**src/rtl/br_ctrl.sv**
```systemverilog
// rtl/br_ctrl.sv - EX-stage branch resolution, redirect/flush sequencing and perf counters
module br_ctrl #(
    parameter int FLUSH_CYCLES = 2,
    parameter int CNT_W        = 32
) (
    input  logic             i_clk,
    input  logic             i_rst_n,
    input  logic             i_ex_valid,
    input  logic [31:0]      i_ex_pc,
    input  logic [31:0]      i_ex_imm,
    input  logic [31:0]      i_rs1_data,
    input  logic [2:0]       i_funct3,
    input  logic             i_is_branch,
    input  logic             i_is_jal,
    input  logic             i_is_jalr,
    input  logic             i_pred_taken,
    input  logic [31:0]      i_pred_target,
    output logic             o_br_unsigned,
    input  logic             i_br_less,
    input  logic             i_br_equal,
    output logic             o_ex_accept,
    output logic             o_redirect_valid,
    output logic [31:0]      o_redirect_pc,
    input  logic             i_redirect_ready,
    output logic             o_flush,
    output logic             o_resolve_valid,
    output logic             o_resolve_taken,
    output logic [31:0]      o_resolve_pc,
    output logic [CNT_W-1:0] o_br_cnt,
    output logic [CNT_W-1:0] o_mispred_cnt,
    input  logic             i_cnt_clr
);

    localparam logic [1:0] ST_IDLE     = 2'd0;
    localparam logic [1:0] ST_REDIRECT = 2'd1;
    localparam logic [1:0] ST_FLUSH    = 2'd2;

    logic [1:0]       r_state;
    logic [31:0]      r_fcnt;
    logic [31:0]      r_redirect_pc;
    logic             r_resolve_valid;
    logic             r_resolve_taken;
    logic [31:0]      r_resolve_pc;
    logic [CNT_W-1:0] r_br_cnt;
    logic [CNT_W-1:0] r_mispred_cnt;

    logic             w_is_cf;
    logic             w_br_taken;
    logic             w_taken;
    logic [31:0]      w_jalr_sum;
    logic [31:0]      w_target;
    logic [31:0]      w_pc_plus4;
    logic [31:0]      w_actual_npc;
    logic [31:0]      w_pred_npc;
    logic             w_mispred;
    logic             w_resolve;

    assign o_br_unsigned = i_funct3[1];

    always_comb begin
        w_br_taken = 1'b0;
        case (i_funct3)
            3'b000:          w_br_taken = i_br_equal;
            3'b001:          w_br_taken = ~i_br_equal;
            3'b100, 3'b110:  w_br_taken = i_br_less;
            3'b101, 3'b111:  w_br_taken = ~i_br_less;
            default:         w_br_taken = 1'b0;
        endcase
    end

    assign w_is_cf      = i_is_branch | i_is_jal | i_is_jalr;
    assign w_taken      = i_is_jalr | i_is_jal | w_br_taken;
    assign w_jalr_sum   = i_rs1_data + i_ex_imm;
    assign w_target     = i_is_jalr ? {w_jalr_sum[31:1], 1'b0} : (i_ex_pc + i_ex_imm);
    assign w_pc_plus4   = i_ex_pc + 32'd4;
    assign w_actual_npc = w_taken ? w_target : w_pc_plus4;
    assign w_pred_npc   = i_pred_taken ? i_pred_target : w_pc_plus4;
    // Compare full next-PCs so a "taken" prediction to pc+4 is not a mispredict.
    assign w_mispred    = (w_actual_npc != w_pred_npc);
    assign w_resolve    = (r_state == ST_IDLE) & i_ex_valid & w_is_cf;

    always_ff @(posedge i_clk or negedge i_rst_n) begin
        if (!i_rst_n) begin
            r_state         <= ST_IDLE;
            r_fcnt          <= 32'd0;
            r_redirect_pc   <= 32'd0;
            r_resolve_valid <= 1'b0;
            r_resolve_taken <= 1'b0;
            r_resolve_pc    <= 32'd0;
        end else begin
            r_resolve_valid <= w_resolve;
            case (r_state)
                ST_IDLE: begin
                    if (w_resolve) begin
                        r_resolve_taken <= w_taken;
                        r_resolve_pc    <= i_ex_pc;
                        if (w_mispred) begin
                            r_redirect_pc <= w_actual_npc;
                            r_state       <= ST_REDIRECT;
                        end
                    end
                end
                ST_REDIRECT: begin
                    if (i_redirect_ready) begin
                        if (FLUSH_CYCLES == 0) begin
                            r_state <= ST_IDLE;
                        end else begin
                            r_state <= ST_FLUSH;
                            r_fcnt  <= 32'(FLUSH_CYCLES);
                        end
                    end
                end
                ST_FLUSH: begin
                    if (r_fcnt <= 32'd1) begin
                        r_state <= ST_IDLE;
                    end else begin
                        r_fcnt <= r_fcnt - 32'd1;
                    end
                end
                default: r_state <= ST_IDLE;
            endcase
        end
    end

    always_ff @(posedge i_clk or negedge i_rst_n) begin
        if (!i_rst_n) begin
            r_br_cnt      <= '0;
            r_mispred_cnt <= '0;
        end else if (i_cnt_clr) begin
            r_br_cnt      <= '0;
            r_mispred_cnt <= '0;
        end else if (w_resolve) begin
            if (r_br_cnt != '1) begin
                r_br_cnt <= r_br_cnt + 1'b1;
            end
            if (w_mispred && (r_mispred_cnt != '1)) begin
                r_mispred_cnt <= r_mispred_cnt + 1'b1;
            end
        end
    end

    assign o_ex_accept      = (r_state == ST_IDLE);
    assign o_redirect_valid = (r_state == ST_REDIRECT);
    assign o_flush          = (r_state != ST_IDLE);
    assign o_redirect_pc    = r_redirect_pc;
    assign o_resolve_valid  = r_resolve_valid;
    assign o_resolve_taken  = r_resolve_taken;
    assign o_resolve_pc     = r_resolve_pc;
    assign o_br_cnt         = r_br_cnt;
    assign o_mispred_cnt    = r_mispred_cnt;

endmodule

```
**config.mk**
```make
export PLATFORM = asap7
export DESIGN_NAME = br_ctrl
export DESIGN_NICKNAME = d
export VERILOG_FILES = /design/src/rtl/br_ctrl.sv
export SDC_FILE = /design/constraint.sdc
export NUM_CORES = 1
export LEC_CHECK = 0
export BUFFER_PORTS_ARGS = -buffer_cell BUFx2_ASAP7_75t_R
export CAP_MARGIN = 30
export CELL_PAD_IN_SITES_DETAIL_PLACEMENT = 1
export CELL_PAD_IN_SITES_GLOBAL_PLACEMENT = 2
export CORE_ASPECT_RATIO = 1.75
export CORE_MARGIN = 0.5
export CORE_UTILIZATION = 31
export CORNER = TC
export DETAILED_ROUTE_END_ITERATION = 16
export PLACE_DENSITY_LB_ADDON = 0.05
export SETUP_SLACK_MARGIN = 15.0
export SYNTH_ARGS = -nofsm -noshare
export SYNTH_HDL_FRONTEND = slang
export SYNTH_SLANG_ARGS = --single-unit
```
**constraint.sdc**
```tcl
# times in ps, capacitances in fF
create_clock -name i_clk -period 1450 [get_ports i_clk]
set_input_delay 72.5 -clock i_clk [delete_from_list [all_inputs] [get_ports i_clk]]
set_output_delay 72.5 -clock i_clk [all_outputs]
set_load 1 [all_outputs]
```
# Yosys cells after proc, flatten, opt, wreduce, memory -nomap -nowiden
# Cells that the tools add are included.
[op_classes]
eq_ne = 15
n_bitwise = 8
mux = 18
add_sub_neg = 6
magnitude_cmp = 1
reduce_logical = 16
[op_table]
columns = ["cell", "n"]
rows = [
  ["two-way mux 32 bit", 11],
  ["adder 32 x 1 -> 32 bit (second input constant)", 2],
  ["adder 32 bit", 2],
  ["!= test 32 bit (second input constant)", 2],
  ["one-hot mux 32 bit (2 select lines)", 1],
  ["adder 32 x 3 -> 32 bit (second input constant)", 1],
  ["less-or-equal comparator 32 x 1 -> 1 bit (second input constant)", 1],
  ["!= test 32 bit", 1],
  ["subtractor 32 x 1 -> 32 bit (second input constant)", 1],
  ["equality test 3 bit (second input constant)", 4],
  ["nonzero test 2 bit", 5],
  ["two-way mux 2 bit", 4],
  ["!= test 2 x 1 -> 1 bit (second input constant)", 3],
  ["one-hot mux 2 bit (3 select lines)", 1],
  ["AND reduction 2 bit", 3],
  ["AND reduction 3 bit", 2],
  ["!= test 2 bit (second input constant)", 2],
  ["OR 1 bit", 4],
  ["one-hot mux 1 bit (4 select lines)", 1],
  ["AND reduction 4 bit", 1],
  ["OR reduction 2 bit", 2],
  ["equality test 3 x 1 -> 1 bit (second input constant)", 1],
  ["zero test 3 bit", 1],
  ["bitwise AND 1 bit", 2],
  ["other kinds (5)", 6],
]
[totals]
register_bits = 164
output_inout_bits = 134

# Logic depth before layout (Yosys ltp)
[depth]
ltp_word = 10
mapped_depth = 19

# Least setup slack after synthesis
# No wires, ideal clock.
[synth_path]
path_kind = "reg-to-reg"
startpoint = "reg r_mispred_cnt[1], in the netlist o_mispred_cnt[1]"
endpoint = "reg r_mispred_cnt[19], in the netlist o_mispred_cnt[19]"
path_buffers = 2
slack_ps = 730.7
period_less_slack_ps = 719.3
arrival_time_ps = 691.1
path_stages_with_launch = 17
path_cell_list = "DFFASRHQNx1 OR4x1 OR4x1 OR5x1 OR4x1 OR5x1 OR3x1 OR3x1 OR4x1 OR2x2 OR3x1 OR2x2 OA211x2 BUFx3 BUFx6f AO21x1 OAI22x1"
[synth_via]
elab_chain_len = 4
[synth_lines]
columns = ["item", "line_no", "source"]
rows = [
  ["start, declared", "45", "logic [CNT_W-1:0] r_mispred_cnt;"],
  ["start signal, assigned", "137", "r_mispred_cnt <= r_mispred_cnt + 1'b1;"],
  ["adder 32 x 1 -> 32 bit / != test 32 bit (equally long branches)", "137, 136", ""],
  ["two-way mux 32 bit / logical AND 1 bit (equally long branches)", "136", "if (w_mispred && (r_mispred_cnt != '1)) begin"],
  ["two-way mux 32 bit / nonzero test 2 bit (equally long branches)", "--", ""],
  ["two-way mux 32 bit / AND reduction 2 bit (equally long branches)", "--", ""],
]
# Several ways; a longest one is shown, not always the timed one. The select of a mux whose other input is x is not followed.
# A chain may end at the register's enable or synchronous reset.

# Final worst setup path
# Ends and elaborated chain as after synthesis.

==> flow_summary.json <==
{
  "dr.pass1.iters": 4,
  "dieArea_um2": 798,
  "cts.sinks": 164,
  "cts.clk_slew.worst_paths_ps": 13,
  "core_area_um2": 737,
  "layout_common_cells": "BUFx2, AND2x2, INVx1, DFFASRHQNx1, TIEHIx1",
  "core.rowCount": 133,
  "multi_input_area_um2": 152,
  "synth.distinct_cells": 40,
  "period_minus_slack_ps": 812,
  "yosysWarnings": 1,
  "synthToLayoutAreaGrowth_pct": 15.3,
  "drc": 0,
  "period_share_pct": 56.0,
  "utilization_pct": 35.9,
  "grt_pass1_vias": 17300,
  "syn_avg_cell_area_um2": 0.127,
  "seq_area_frac_synth_pct": 27.1,
  "regArea_um2": 62.2,
  "fill_cells": 4503,
  "min-delay-path-class": "in2async",
  "worst_setup_path_start_kind": "flip-flop",
  "antenna_left": 0,
  "setup_violations": 0,
  "htreeDepth": 4,
  "cts_buffers": 17,
  "via_per_inst": 7.30,
  "drv_slew": 0,
  "path_class": "reg2reg",
  "vias": 17800,
  "max_cap_viol_count": 0,
  "r2r_slack_ps": 638,
  "die_y_um": 37.0,
  "endpoint_kind": "flip-flop",
  "max_freq_mhz": 1230,
  "ios": 276,
  "start_util_pct": 31.2,
  "holdBufCountCts": 0,
  "grt_max_degree": 76,
  "worst_pin_slew_ps": 222,
  "status": "completed",
  "dpl.hpwl_um": 5550,
  "grt_pass1_wl_um": 10100,
  "powerDensity_mw_per_mm2": 2460,
  "p_leak_uw": 0.194,
  "required_ps": 1505,
  "synthCells": 1802,
  "drive_gt1_share_pct": 43.0,
  "nets": 2308,
  "clkLatencyLatePin_ps": 83,
  "fp.dieW_um": 21.6,
  "critPathMaxFanout": 33,
  "finalHoldViolCount": 0,
  "num_antenna_cells": 0,
  "critical_path.reg2reg.endpoint": "o_mispred_cnt[19]",
  "place.gp.congestion": 0.575,
  "drt-initial-drc-count": 344,
  "grt-ovfl-total": 0,
  "ys_seq_elements": 164,
  "final.setup.tns_ps": 0,
  "grtUsageTotal_pct": 10.3,
  "reg2regPathDepth": 14,
  "slew_headroom_pct": 30.8,
  "cp.arrival_ps": 867,
  "synthArstFlopShare_pct": 100,
  "cts_setup_buffers": 0,
  "routed_wirelength_um": 6830,
  "port_buffers": 275,
  "cts_resized": 0,
  "fin_skew_ps": 8.93,
  "ys.flop_type": "DFFASRHQNx1",
  "routedWlPerCell_um": 2.80,
  "syn_area_um2": 230,
  "cts_buffer_depth": 2,
  "final_common_cell": "BUFx2",
  "r2r_start": "o_mispred_cnt[1]",
  "grt_setup_unrepaired": "false",
  "cts_root_buffer": "BUFx8",
  "cts_tree": "built",
  "worst_ir_drop_vdd_uv": 1130
}
==> kinds of logic (layout without fill, tap and decap cells) <==
kind of cell | count (synthesis) | count (layout) | synth area share (%)
AND/OR/NAND/NOR | 655 | 655 | 26.2
AO/OA/AOI/OAI | 462 | 462 | 23.5
buffers and inverters | 272 | 484 | 6.57
XOR/XNOR | 192 | 192 | 13.4
flip-flops | 164 | 164 | 27.1
adder cells (fa/ha/maj) | 56 | 56 | 3.26
other | 1 | 164 | 0.0191
==> power breakdown <==
group	switching, uW	leakage (uW)	total, uW	internal [uW]
registers	28.9	0.0259	188	159
logic	154	0.157	312	158
clock network	60.9	0.0105	153	91.7
total	244	0.194	652	409
==> stage by stage <==
stage | hold slack, ps | setup WS (ps) | cells | power, uW | cell area (um2)
floorplan | 51.3 | 731 | 1965 | 427 | 237
global placement | 57.1 | 622 | 2411 | 505 | 258
detailed placement | 58.8 | 611 | 2411 | 507 | 258
CTS | 15.9 | 641 | 2443 | 662 | 265
global route | 14.7 | 621 | 2443 | 682 | 265
finish | 19.5 | 638 | 2443 | 652 | 265
==> Yosys cell counts (16+ instances only) <==
library cell | instances | area (um2)
AND4x1 | 55 | 5.61
AOI21x1 | 47 | 5.48
MAJx2 | 54 | 7.09
AO221x1 | 42 | 6.12
INVx1 | 167 | 7.30
OAI21x1 | 23 | 2.68
AO21x1 | 153 | 13.4
DFFASRHQNx1 | 164 | 62.2
NAND2x1 | 69 | 6.04
OA21x2 | 76 | 7.76
NOR2x1 | 100 | 8.75
OR3x1 | 45 | 3.94
BUFx2 | 101 | 7.36
XOR2x2 | 103 | 16.5
AND2x2 | 176 | 15.4
OR4x1 | 28 | 2.86
OA211x2 | 45 | 5.25
AND3x1 | 98 | 8.57
OR2x2 | 51 | 4.46
AOI211x1 | 16 | 2.80
XNOR2x2 | 89 | 14.3
==> worst max-delay path by stage <==
stage / endpoint / from / cells after the start
global placement: o_redirect_pc[4] / i_ex_pc[2] / 15
detailed placement: o_redirect_pc[4] / i_ex_pc[2] / 15
CTS: o_mispred_cnt[19] / o_mispred_cnt[1] / 14
global route: o_mispred_cnt[19] / o_mispred_cnt[1] / 14
finish: o_mispred_cnt[19] / o_mispred_cnt[1] / 14
floorplan: o_mispred_cnt[19] / o_mispred_cnt[1] / 16
==> sequential cells by signal (all words and copies together) (netlist names) <==
signal	count
o_mispred_cnt	32
o_resolve_valid	1
o_resolve_pc	32
r_fcnt	32
r_state	2
o_redirect_pc	32
o_resolve_taken	1
o_br_cnt	32
==> worst max-delay path, stage by stage (launching register included) <==
cell and delay [ps]:
DFFASRHQNx1 80, OR4x1 57, OR4x1 53, OR5x1 69, OR4x1 57, OR5x1 63, OR3x1 38, OR3x1 42
OR4x1 56, OR2x2 32, OR3x1 37, OR2x2 28, OA211x2 84, AO21x1 52, OAI22x1 16
==> final cells by class <==
| cell class | count | area share (%) |
|---|---|---|
| Inverter | 167 | 2.77 |
| Multi-Input combinational cell | 1365 | 57.5 |
| Sequential cell | 164 | 23.5 |
| Tie cell | 164 | 2.71 |
| Clock buffer | 23 | 2.32 |
| Tap cell | 266 | 2.93 |
| Timing Repair Buffer | 285 | 7.94 |
| Clock inverter | 9 | 0.314 |
==> layer usage <==
| layer | vias to the layer above | GRT usage [%] | wire [um] |
|---|---|---|---|
| M2 | 10200 | 21.5 | 2520 |
| M7 | - | 0 | 0 |
| M5 | 0 | 1.95 | 161 |
| M1 | 6821 | - | - |
| M4 | 137 | 2.50 | 433 |
| M6 | 0 | 0 | 0 |
| M3 | 691 | 23.6 | 3720 |
Power figures use the tool's default switching activity.
